--- config.mk ---
export PLATFORM = ihp-sg13g2
export DESIGN_NAME = brick_sched_flat
export DESIGN_NICKNAME = d
export VERILOG_FILES = /design/src/rtl/brick_pkg.sv /design/src/rtl/brick_sched_if.sv /design/src/rtl/brick_cursor.sv /design/src/rtl/brick_sched.sv /design/src/flat_wrapper.sv
export SDC_FILE = /design/constraint.sdc
export NUM_CORES = 1
export LEC_CHECK = 0
export ABC_CLOCK_PERIOD_IN_PS = 1240
export CORE_MARGIN = 25
export CORE_UTILIZATION = 57
export DETAILED_ROUTE_END_ITERATION = 8
export DONT_BUFFER_PORTS = 1
export PLACE_DENSITY = 0.78
export SYNTH_ARGS = -nofsm -noshare
export SYNTH_HDL_FRONTEND = slang
export SYNTH_SLANG_ARGS = --single-unit
--- constraint.sdc ---
create_clock -name i_clock -period 1.24 [get_ports i_clock]
set_input_delay 0 -clock i_clock [delete_from_list [all_inputs] [get_ports i_clock]]
set_output_delay 0 -clock i_clock [all_outputs]
set_load 0.01 [all_outputs]
--- src/rtl/brick_pkg.sv ---
// Shared constants, grid function codes and FSM states for the brick-grid scheduler.
package brick_pkg;

  localparam int ROWS   = 24;
  localparam int COLS   = 32;
  localparam int KIND_W = 3;
  localparam int LVL_W  = 4;
  localparam int CNT_W  = 10;
  localparam int ROW_W  = 5;
  localparam int COL_W  = 5;
  localparam int IDX_W  = 10;

  localparam logic [KIND_W-1:0] HARD_KIND = 3'd7;

  typedef enum logic [1:0] {
    FUNC_CLEAR = 2'b00,
    FUNC_LOAD  = 2'b01,
    FUNC_DROP  = 2'b10,
    FUNC_PULL  = 2'b11
  } grid_func_e;

  typedef enum logic [3:0] {
    ST_IDLE,
    ST_FILL_ADDR,
    ST_FILL_WR,
    ST_HIT_RD,
    ST_HIT_WR,
    ST_DROP_ISSUE,
    ST_SCAN,
    ST_ACK,
    ST_DONE
  } state_e;

  // Kinds 1..6 can be destroyed and are counted; 0 is empty, HARD_KIND is permanent.
  function automatic logic is_destructible(input logic [KIND_W-1:0] kind);
    return (kind != '0) && (kind != HARD_KIND);
  endfunction

endpackage

--- src/rtl/brick_sched_if.sv ---
// Client, ROM and grid-port signals of brick_sched; slave is the scheduler's view.
interface brick_sched_if;
  import brick_pkg::*;

  logic                  fill_start;
  logic [LVL_W-1:0]      level_id;
  logic [LVL_W+9:0]      rom_addr;
  logic [KIND_W-1:0]     rom_data;
  logic                  fill_done;
  logic                  hit_req;
  logic [6:0]            hit_row;
  logic [6:0]            hit_col;
  logic                  hit_ack;
  logic [KIND_W-1:0]     hit_kind;
  logic                  hit_destroyed;
  logic                  drop_req;
  logic                  drop_ack;
  logic [6:0]            grid_row;
  logic [6:0]            grid_col;
  logic                  grid_enable;
  logic [1:0]            grid_func;
  logic [KIND_W-1:0]     grid_in;
  logic [KIND_W-1:0]     grid_out;
  logic                  grid_busy;
  logic [CNT_W-1:0]      brick_count;
  logic                  level_clear;
  logic                  sched_busy;

  modport slave (
    input  fill_start, level_id, rom_data, hit_req, hit_row, hit_col, drop_req,
           grid_out, grid_busy,
    output rom_addr, fill_done, hit_ack, hit_kind, hit_destroyed, drop_ack,
           grid_row, grid_col, grid_enable, grid_func, grid_in,
           brick_count, level_clear, sched_busy
  );

  modport master (
    output fill_start, level_id, rom_data, hit_req, hit_row, hit_col, drop_req,
           grid_out, grid_busy,
    input  rom_addr, fill_done, hit_ack, hit_kind, hit_destroyed, drop_ack,
           grid_row, grid_col, grid_enable, grid_func, grid_in,
           brick_count, level_clear, sched_busy
  );
endinterface

--- src/rtl/brick_cursor.sv ---
// Row-major row/col walker over the grid, shared by the level fill and the post-drop recount.
module brick_cursor
  import brick_pkg::*;
(
  input  logic             i_clock,
  input  logic             i_reset,
  input  logic             i_clear,
  input  logic             i_step,
  output logic [ROW_W-1:0] o_row,
  output logic [COL_W-1:0] o_col,
  output logic [IDX_W-1:0] o_idx,
  output logic             o_last
);

  logic [ROW_W-1:0] r_row;
  logic [COL_W-1:0] r_col;

  assign o_row  = r_row;
  assign o_col  = r_col;
  assign o_idx  = IDX_W'(r_row) * IDX_W'(COLS) + IDX_W'(r_col);
  assign o_last = (r_row == ROW_W'(ROWS - 1)) && (r_col == COL_W'(COLS - 1));

  // NOTE: state registers use non-blocking (<=) so every flop samples pre-edge values.
  always_ff @(posedge i_clock) begin
    if (i_reset || i_clear) begin
      r_row <= '0;
      r_col <= '0;
    end else if (i_step) begin
      if (r_col == COL_W'(COLS - 1)) begin
        r_col <= '0;
        r_row <= o_last ? '0 : r_row + 1'b1;
      end else begin
        r_col <= r_col + 1'b1;
      end
    end
  end

endmodule

--- src/rtl/brick_sched.sv ---
// Arbitrates the brick grid port between level fill, ball hits and row drops; tracks bricks left.
// Optional: define MULTI_HIT_EN so kinds 2..6 lose one level per hit instead of clearing at once.
module brick_sched
  import brick_pkg::*;
(
  input  logic         i_clock,
  input  logic         i_reset,
  brick_sched_if.slave bus
);

  state_e            r_state;
  logic [LVL_W-1:0]  r_level;
  logic [6:0]        r_hit_row;
  logic [6:0]        r_hit_col;
  logic [KIND_W-1:0] r_kind;
  logic [KIND_W-1:0] r_new_kind;
  logic              r_hit_wr;
  logic              r_destroy;
  logic [CNT_W-1:0]  r_tally;
  logic [CNT_W-1:0]  r_count;
  logic              r_level_clear;
  logic              r_hit_ack;
  logic              r_drop_ack;
  logic [KIND_W-1:0] r_hit_kind;
  logic              r_hit_destroyed;

  logic [ROW_W-1:0]  w_row;
  logic [COL_W-1:0]  w_col;
  logic [IDX_W-1:0]  w_idx;
  logic              w_last;
  logic              w_walking;
  logic              w_cur_step;
  logic [KIND_W-1:0] w_cell_kind;
  logic [CNT_W-1:0]  w_next_tally;
  logic              w_in_range;
  logic [KIND_W-1:0] w_rd_kind;
  logic [KIND_W-1:0] w_new_kind;
  logic [1:0]        w_grid_func;
  logic [KIND_W-1:0] w_grid_in;

  brick_cursor u_cursor (
    .i_clock (i_clock),
    .i_reset (i_reset),
    .i_clear (r_state == ST_IDLE),
    .i_step  (w_cur_step),
    .o_row   (w_row),
    .o_col   (w_col),
    .o_idx   (w_idx),
    .o_last  (w_last)
  );

  assign w_walking    = (r_state == ST_FILL_ADDR) || (r_state == ST_FILL_WR) || (r_state == ST_SCAN);
  assign w_cur_step   = !bus.grid_busy && ((r_state == ST_FILL_WR) || (r_state == ST_SCAN));
  assign w_cell_kind  = (r_state == ST_FILL_WR) ? bus.rom_data : bus.grid_out;
  assign w_next_tally = r_tally + CNT_W'(is_destructible(w_cell_kind));
  assign w_in_range   = (r_hit_row < 7'(ROWS)) && (r_hit_col < 7'(COLS));
  assign w_rd_kind    = w_in_range ? bus.grid_out : '0;

`ifdef MULTI_HIT_EN
  assign w_new_kind = (w_rd_kind > KIND_W'(1)) ? w_rd_kind - 1'b1 : '0;
`else
  assign w_new_kind = '0;
`endif

  // NOTE: every always_comb output gets a default first, so no path can infer a latch.
  always_comb begin
    w_grid_func = FUNC_CLEAR;
    w_grid_in   = '0;
    case (r_state)
      ST_FILL_ADDR:  w_grid_func = FUNC_LOAD;
      ST_FILL_WR: begin
        w_grid_func = FUNC_LOAD;
        w_grid_in   = bus.rom_data;
      end
      ST_HIT_RD:     w_grid_func = FUNC_LOAD;
      ST_HIT_WR: begin
        w_grid_func = r_destroy ? FUNC_CLEAR : FUNC_LOAD;
        w_grid_in   = r_new_kind;
      end
      ST_DROP_ISSUE: w_grid_func = FUNC_DROP;
      default: ;
    endcase
  end

  assign bus.grid_enable = !bus.grid_busy &&
                           ((r_state == ST_FILL_WR) || (r_state == ST_DROP_ISSUE) ||
                            ((r_state == ST_HIT_WR) && r_hit_wr));
  assign bus.grid_row      = w_walking ? 7'(w_row) : r_hit_row;
  assign bus.grid_col      = w_walking ? 7'(w_col) : r_hit_col;
  assign bus.grid_func     = w_grid_func;
  assign bus.grid_in       = w_grid_in;
  assign bus.rom_addr      = {r_level, w_idx};
  assign bus.fill_done     = (r_state == ST_DONE);
  assign bus.sched_busy    = (r_state != ST_IDLE);
  assign bus.hit_ack       = r_hit_ack;
  assign bus.hit_kind      = r_hit_kind;
  assign bus.hit_destroyed = r_hit_destroyed;
  assign bus.drop_ack      = r_drop_ack;
  assign bus.brick_count   = r_count;
  assign bus.level_clear   = r_level_clear;

  always_ff @(posedge i_clock) begin
    if (i_reset) begin
      r_state         <= ST_IDLE;
      r_level         <= '0;
      r_hit_row       <= '0;
      r_hit_col       <= '0;
      r_kind          <= '0;
      r_new_kind      <= '0;
      r_hit_wr        <= 1'b0;
      r_destroy       <= 1'b0;
      r_tally         <= '0;
      r_count         <= '0;
      r_level_clear   <= 1'b0;
      r_hit_ack       <= 1'b0;
      r_drop_ack      <= 1'b0;
      r_hit_kind      <= '0;
      r_hit_destroyed <= 1'b0;
    end else begin
      case (r_state)
        ST_IDLE: begin
          r_tally <= '0;
          if (bus.fill_start) begin
            r_level       <= bus.level_id;
            r_level_clear <= 1'b0;
            r_state       <= ST_FILL_ADDR;
          end else if (bus.drop_req) begin
            r_state <= ST_DROP_ISSUE;
          end else if (bus.hit_req) begin
            r_hit_row <= bus.hit_row;
            r_hit_col <= bus.hit_col;
            r_state   <= ST_HIT_RD;
          end
        end
        ST_FILL_ADDR: r_state <= ST_FILL_WR;
        ST_FILL_WR: if (!bus.grid_busy) begin
          r_tally <= w_next_tally;
          if (w_last) begin
            r_count <= w_next_tally;
            if (w_next_tally == '0) r_level_clear <= 1'b1;
            r_state <= ST_DONE;
          end else begin
            r_state <= ST_FILL_ADDR;
          end
        end
        ST_HIT_RD: if (!bus.grid_busy) begin
          r_kind     <= w_rd_kind;
          r_new_kind <= w_new_kind;
          r_hit_wr   <= is_destructible(w_rd_kind);
          r_destroy  <= is_destructible(w_rd_kind) && (w_new_kind == '0);
          r_state    <= ST_HIT_WR;
        end
        ST_HIT_WR: if (!bus.grid_busy) begin
          r_hit_ack       <= 1'b1;
          r_hit_kind      <= r_kind;
          r_hit_destroyed <= r_destroy;
          if (r_destroy && (r_count != '0)) begin
            r_count <= r_count - 1'b1;
            if (r_count == CNT_W'(1)) r_level_clear <= 1'b1;
          end
          r_state <= ST_ACK;
        end
        ST_DROP_ISSUE: if (!bus.grid_busy) r_state <= ST_SCAN;
        ST_SCAN: if (!bus.grid_busy) begin
          r_tally <= w_next_tally;
          if (w_last) begin
            r_count <= w_next_tally;
            if ((w_next_tally == '0) && (r_count != '0)) r_level_clear <= 1'b1;
            r_drop_ack <= 1'b1;
            r_state    <= ST_ACK;
          end
        end
        ST_ACK: begin
          r_hit_ack       <= 1'b0;
          r_drop_ack      <= 1'b0;
          r_hit_kind      <= '0;
          r_hit_destroyed <= 1'b0;
          r_state         <= ST_IDLE;
        end
        ST_DONE: r_state <= ST_IDLE;
        default: r_state <= ST_IDLE;
      endcase
    end
  end

endmodule

--- src/flat_wrapper.sv ---
// flat-port wrapper written by rule: the top's interface ports become plain ports
module brick_sched_flat import brick_pkg::*;
  (i_clock, i_reset, bus_fill_start, bus_level_id, bus_rom_data, bus_hit_req, bus_hit_row, bus_hit_col, bus_drop_req, bus_grid_out, bus_grid_busy, bus_rom_addr, bus_fill_done, bus_hit_ack, bus_hit_kind, bus_hit_destroyed, bus_drop_ack, bus_grid_row, bus_grid_col, bus_grid_enable, bus_grid_func, bus_grid_in, bus_brick_count, bus_level_clear, bus_sched_busy);
  brick_sched_if bus_i ();
  input  logic i_clock;
  input  logic i_reset;
  input wire logic [$bits(bus_i.fill_start)-1:0] bus_fill_start;
  input wire logic [$bits(bus_i.level_id)-1:0] bus_level_id;
  input wire logic [$bits(bus_i.rom_data)-1:0] bus_rom_data;
  input wire logic [$bits(bus_i.hit_req)-1:0] bus_hit_req;
  input wire logic [$bits(bus_i.hit_row)-1:0] bus_hit_row;
  input wire logic [$bits(bus_i.hit_col)-1:0] bus_hit_col;
  input wire logic [$bits(bus_i.drop_req)-1:0] bus_drop_req;
  input wire logic [$bits(bus_i.grid_out)-1:0] bus_grid_out;
  input wire logic [$bits(bus_i.grid_busy)-1:0] bus_grid_busy;
  output wire logic [$bits(bus_i.rom_addr)-1:0] bus_rom_addr;
  output wire logic [$bits(bus_i.fill_done)-1:0] bus_fill_done;
  output wire logic [$bits(bus_i.hit_ack)-1:0] bus_hit_ack;
  output wire logic [$bits(bus_i.hit_kind)-1:0] bus_hit_kind;
  output wire logic [$bits(bus_i.hit_destroyed)-1:0] bus_hit_destroyed;
  output wire logic [$bits(bus_i.drop_ack)-1:0] bus_drop_ack;
  output wire logic [$bits(bus_i.grid_row)-1:0] bus_grid_row;
  output wire logic [$bits(bus_i.grid_col)-1:0] bus_grid_col;
  output wire logic [$bits(bus_i.grid_enable)-1:0] bus_grid_enable;
  output wire logic [$bits(bus_i.grid_func)-1:0] bus_grid_func;
  output wire logic [$bits(bus_i.grid_in)-1:0] bus_grid_in;
  output wire logic [$bits(bus_i.brick_count)-1:0] bus_brick_count;
  output wire logic [$bits(bus_i.level_clear)-1:0] bus_level_clear;
  output wire logic [$bits(bus_i.sched_busy)-1:0] bus_sched_busy;
  assign bus_i.fill_start = bus_fill_start;
  assign bus_i.level_id = bus_level_id;
  assign bus_i.rom_data = bus_rom_data;
  assign bus_i.hit_req = bus_hit_req;
  assign bus_i.hit_row = bus_hit_row;
  assign bus_i.hit_col = bus_hit_col;
  assign bus_i.drop_req = bus_drop_req;
  assign bus_i.grid_out = bus_grid_out;
  assign bus_i.grid_busy = bus_grid_busy;
  assign bus_rom_addr = bus_i.rom_addr;
  assign bus_fill_done = bus_i.fill_done;
  assign bus_hit_ack = bus_i.hit_ack;
  assign bus_hit_kind = bus_i.hit_kind;
  assign bus_hit_destroyed = bus_i.hit_destroyed;
  assign bus_drop_ack = bus_i.drop_ack;
  assign bus_grid_row = bus_i.grid_row;
  assign bus_grid_col = bus_i.grid_col;
  assign bus_grid_enable = bus_i.grid_enable;
  assign bus_grid_func = bus_i.grid_func;
  assign bus_grid_in = bus_i.grid_in;
  assign bus_brick_count = bus_i.brick_count;
  assign bus_level_clear = bus_i.level_clear;
  assign bus_sched_busy = bus_i.sched_busy;
  brick_sched u_core (.i_clock(i_clock), .i_reset(i_reset), .bus(bus_i));
endmodule
# Word level (Yosys, flattened, before mapping)
# Cells that the tools add are included.
[word_totals] output_inout_bits=53 word_cells=139 inputBits=30 reg_bits=63
[classes] bitwise_logic=3 addsub=5 reduce_logical=39 eq_ne=28 order_cmp=2 n_mux=47
[op_table] cell="$mux W10" n=5
[op_table] cell="$mux W4" n=10
[op_table] cell="$pmux W10 S2" n=2
[op_table] cell="$pmux W4 S7" n=1
[op_table] cell="$ne A2 B2 Y1 const B" n=13
[op_table] cell="$eq A4 B3 Y1 const B" n=4
[op_table] cell="$mux W1" n=15
[op_table] cell="$mux W7" n=2
[op_table] cell="$mux W3" n=4
[op_table] cell="$reduce_and A11 Y1" n=1
[op_table] cell="$add A10 B1 Y10" n=1
[op_table] cell="$add A10 B5 Y10" n=1
[op_table] cell="$add A5 B1 Y5 const B" n=2
[op_table] cell="$eq A10 B1 Y1 const B" n=1
[op_table] cell="$eq A5 B5 Y1 const B" n=2
[op_table] cell="$logic_not A10 Y1" n=1
[op_table] cell="$mux W5" n=2
[op_table] cell="$reduce_and A2 Y1" n=5
[op_table] cell="$reduce_bool A10 Y1" n=1
[op_table] cell="$sub A10 B1 Y10 const B" n=1
[op_table] cell="$logic_and A1 B1 Y1" n=9
[op_table] cell="$eq A4 B2 Y1 const B" n=2
[op_table] cell="$reduce_bool A2 Y1" n=4
[op_table] cell="$reduce_bool A4 Y1" n=2
[op_table] cell="other kinds (22)" n=33

# Longest topological paths before layout
[logic_depth] word_depth=11 mapped_depth=12

# Cells and area by module
# A second synthesis with hierarchy kept.
[unflattened] cells_unflattened=504 area_unflattened_um2=7368.1
[by_module_without_submodules] module="brick_sched" cells_per_inst=439 area_per_inst_um2=6352.0 seq_area_each_um2=2596.4 instances=1
[by_module_without_submodules] module="brick_cursor" cells_per_inst=65 area_per_inst_um2=1016.1 seq_area_each_um2=489.9 instances=1

# Worst setup path after synthesis
# OpenSTA, ideal clock, no wires.
[synth_timing] path_kind="flip-flop to flip-flop" startpoint="reg u_core.r_state[3]" endpoint="reg u_core.r_tally[7]" t_arrival_ns=1.177 stages_incl_launch_ff=11 path_slack_ns=-0.075 path_buffers=4 synth_period_minus_slack_ns=1.315 cell_sequence="dfrbpq_1 -> buf_16 -> nor2_2 -> buf_8 -> a221oi_1 -> o21ai_1 -> buf_4 -> buf_16 -> nor2_2 -> nand2_1 -> a221oi_1"
[synth_via] elab_chain_cells=7 elab_cells_between_ends=14
[synth_lines] item="from (decl)" line="brick_sched.sv:11" rtl="state_e r_state;"
[synth_lines] item="from (signal assigned)" line="brick_sched.sv:104" rtl="r_state <= ST_IDLE;"
[synth_lines] item="from (signal assigned)" line="brick_sched.sv:126" rtl="r_state <= ST_FILL_ADDR;"
[synth_lines] item="from (signal assigned)" line="brick_sched.sv:128" rtl="r_state <= ST_DROP_ISSUE;"
[synth_lines] item="$eq A4 B2 Y1" line="brick_sched.sv:54, brick_sched.sv:120"
[synth_lines] item="$mux W3" line="brick_sched.sv:54" rtl="assign w_cell_kind = (r_state == ST_FILL_WR) ? bus.rom_data : bus.grid_out;"
[synth_lines] item="$ne A3 B3 Y1 / $reduce_bool A3 Y1 (equally long branches)" line="brick_pkg.sv:36" rtl="return (kind != '0) && (kind != HARD_KIND);"
[synth_lines] item="$logic_and A1 B1 Y1" line="brick_pkg.sv:36"
[synth_lines] item="$add A10 B1 Y10" line="brick_sched.sv:55" rtl="assign w_next_tally = r_tally + CNT_W'(is_destructible(w_cell_kind));"
[synth_lines] item="$mux W10" line="brick_sched.sv:136, brick_sched.sv:164"
[synth_lines] item="$pmux W10 S2" line="brick_sched.sv:120" rtl="case (r_state)"
[synth_lines] item="to (signal assigned)" line="brick_sched.sv:137" rtl="r_tally <= w_next_tally;"
[synth_lines] item="to (signal assigned)" line="brick_sched.sv:165" rtl="r_tally <= w_next_tally;"
[synth_lines] item="to (decl)" line="brick_sched.sv:19" rtl="logic [CNT_W-1:0] r_tally;"
# Several ways; a longest one is shown, not always the timed one. The select of a mux whose other input is x is not followed.
# A chain may end at the register's enable or synchronous reset.

# Worst setup path after layout
[layout_timing] startpoint="reg u_core.r_state[1]" endpoint="reg u_core.r_tally[9]"
# The elaborated chain is that of the path after synthesis.

==> out/results.txt <==
critical register-to-register path startpoint = u_core.r_state[1]
drt first pass iters = 5
final count of pins violating max slew = 0
warning count from the yosys run = 1
Comb pwr share = 31.4%
number of fill cells in the layout = 464
maximum number of pins on one net before global-route repair = 49
Data required, critical path = 1.44 ns
Startpoint Class = flop
vertical extent of the die = 163.0 um
setup slack after layout = -0.1835 ns
number of distinct standard cells referenced by the synthesized netlist = 38
number of vias per cell after detailed routing = 6.367
path class of the lowest-slack min-delay path = input port to primary output
worst slew pin tran = 0.3124 ns
power per unit of standard cell area = 712.0 nW/um2
die area = 26560 um2
placeable core region = 12310 um2
number of buffers inserted by port buffering = 0
net count reported at finish = 718
commonest cells after routing, fill and taps aside = buf_1 (104), tiehi (63), nand2_1 (58)
overflow left after global routing = 0
buffer cell driving the clock tree root = buf_4
Total GRT Usage = 9.876%
Post-Place Cells = 592
Clock Sinks = 63
worst-case reg-to-reg path depth = 8
Starting Density = 59.08%
# setup viols final = 53
fraction of layout cells with a size suffix above 1 = 17.26%
r2r setup slk = -0.18 ns
flops & latches, synth = 63
average detailed-routed wire length per instance = 28.66 um
number of max-fanout violations in the final report = 1
antenna violations before repair = 0
peak clock frequency supported by timing = 702.5 MHz
Area growth syn-to-layout = 33.65%
net switching power = 0.001838 W
crit path capture = u_core.r_tally[9]
routability cong. = 0.5520
reported leakage power = 242.2 nW
clock group share of total power = 25.2%
reg-to-reg endpoint = u_core.r_tally[9]
Initial DRC Count = 429
outcome = complete, but fails checks
Relative slew margins = 87.54%
type of the setup path with the least slack = flop to flop
tap cell count = 0
vias after detailed routing = 4463
most frequent standard cell in the layout excluding fill and tap cells = buf_1
number of cells produced by synthesis = 490
first-pass GRT wire length = 29.45 mm
failing checks = fanout limit, setup timing
Metal4 routed WL = 1.752 mm
synthesized area per cell = 14.84 um2
final count of hold timing violations = 0
max_cap viols = 0
Boundary Pins = 83
Num CTS Buffers = 17
Final Non-Filler Cells = 701
via count of the first global-routing pass = 4095
Crit Path Max Fanout = 5
clock-pin slew reported for the worst setup and hold paths after clock tree synthesis = 0.03 ns
start point of the critical path = u_core.r_state[1]
post-detailed-routing wire length = 20.09 mm
min Tclk post-route = 1.423 ns
TritonCTS clock tree = built
Clock Tree Buf Depth = 2
setup repair after global routing missed its margin = yes
portion of the post-synthesis area used by sequential elements = 42.43%
clock tree skew after final layout = 0.004871 ns
main flop type after synthesis = dfrbpq_1
diode insertion count for antenna repair = 0
Detail Route Antenna Nets = 0
total Metal3 wirelength after detailed routing = 8.219 mm
Skew-Pair Late Insertion Delay = 0.34 ns
Max rail drop VDD = 9.018 mV
number of cell rows = 29
Internal Pwr Total = 0.005084 W
Switching Fraction = 26.55%
Hold Slack = 0.03014 ns
final worst-path cycle share = 114.8%
arrival time at the worst endpoint = 1.62 ns
Critical Path Sink Type = flop
Reg power frac = 43.4%
Metal2 routed wirelength after detailed routing = 10.06 mm
topmost layer with routed signal wires = Metal5
area of the mapped netlist = 7274 um2
depth of the CTS H-tree = 4
dpl hpwl = 13.36 mm
DIE WIDTH = 163.0 um
count of unresolved DRC violations after routing = 0
==> state kept, by name, summed over array words and instances (netlist names), 3 cells and up <==
signal and cells:
u_core.u_cursor.o_col 5, u_core.bus.hit_kind 3, u_core.bus.brick_count 10, u_core.r_kind 3
u_core.r_tally 10, u_core.r_level 4, u_core.r_state 4, u_core.u_cursor.o_row 5
u_core.r_hit_row 7, u_core.r_hit_col 7
==> Yosys cell counts (all sizes together), types with 6 or more instances <==
library cell | count | area, um2
nand3 | 22 | 199.6
dfrbpq | 63 | 3086
nor2b | 11 | 103.4
nand2 | 64 | 468.1
a21oi | 42 | 381.0
o21ai | 30 | 272.2
mux2 | 12 | 217.7
a22oi | 12 | 130.2
nor2 | 45 | 344.7
a221oi | 8 | 116.1
a21o | 10 | 127.0
nand2b | 7 | 63.50
xor2 | 7 | 101.6
nand4 | 8 | 87.09
xnor2 | 11 | 159.7
nor4 | 9 | 108.9
buf | 46 | 517.1
nor3 | 23 | 244.9
and2 | 21 | 190.5
inv | 17 | 94.35
or2 | 6 | 54.43
==> how the worst min path moves through the flow <==
| stage | startpoint | to | cells after the start |
|---|---|---|---|
| final | bus_grid_busy | bus_grid_enable | 1 |
| after global routing | bus_grid_busy | bus_grid_enable | 1 |
| after CTS | bus_grid_out[1] | u_core.r_hit_wr | 4 |
| after global placement | bus_grid_busy | bus_grid_enable | 1 |
| after floorplan | bus_rom_data[0] | bus_grid_in[0] | 1 |
| after detailed placement | bus_grid_busy | bus_grid_enable | 1 |
==> logic make-up (layout without fill, tap and decap cells) <==
| group | after synthesis | in the layout | synth area share (%) |
|---|---|---|---|
| multiplexers | 12 | 12 | 2.993 |
| AO/OA/AOI/OAI | 102 | 102 | 14.11 |
| flip-flops | 63 | 63 | 42.43 |
| buffers and inverters | 63 | 212 | 8.407 |
| other | 1 | 63 | 0.09978 |
| AND/OR/NAND/NOR | 231 | 231 | 28.36 |
| XOR/XNOR | 18 | 18 | 3.592 |
==> power groups by stage <==
stage	Clock, W	Combinational (W)	Sequential (W)
3_5_place_dp	0	0.00148	0.00302
4_1_cts	0.00175	0.00193	0.00300
3_3_place_gp	0	0.00142	0.00301
2_1_floorplan	0	0.00117	0.00299
5_1_grt	0.00186	0.00231	0.00301
6_report	0.00174	0.00218	0.00300
==> per-layer routing <==
layer	GRT usage, %	vias to the layer above
Metal1	-	2072
Metal5	0	-
Metal3	14.42	296
Metal4	0.6351	13
Metal2	25.83	2082
==> through the flow <==
| step | setup TNS [ns] | cell area [um2] | setup WS, ns | power (W) | util [%] |
|---|---|---|---|---|---|
| after floorplan | -0.02593 | 7766 | -0.01113 | 0.004156 | - |
| after global placement | 0 | 7949 | 0.02195 | 0.004435 | 64.56 |
| after detailed placement | -0.2759 | 7949 | -0.05385 | 0.004499 | 64.56 |
| after CTS | -1.909 | 9353 | -0.09263 | 0.006676 | 75.97 |
| after global routing | -8.273 | 9722 | -0.2300 | 0.007176 | 78.96 |
| final | -4.131 | 9722 | -0.1835 | 0.006922 | 78.96 |
==> repair_timing <==
action,in CTS,in global routing
endpoints found under the hold margin,55,1
endpoints found under the setup margin,40,72
hold buffers,33,1
pin swaps,20,41
gates resized for setup,41,45
setup buffers,21,17
==> worst max-delay path: stages, from the launching register on <==
cell and delay (ns):
dfrbpq_2 0.20, buf_2 0.09, nor2b_2 0.09, a221oi_1 0.20, o21ai_1 0.13, buf_4 0.12, nor3_2 0.15, nand4_1 0.19
a21oi_1 0.11
==> final cells by class <==
class / instances / area [um2] / share of cell area [%]
Clock buffer: 31 / 493.5 / 5.077
Clock inverter: 1 / 5.443 / 0.05599
Inverter: 17 / 101.6 / 1.045
Multi-Input combinational cell: 363 / 3721 / 38.28
Sequential cell: 63 / 3097 / 31.86
Tie cell: 63 / 457.2 / 4.703
Timing Repair Buffer: 163 / 1845 / 18.98
Note: power is estimated with default switching activity, not from simulation.
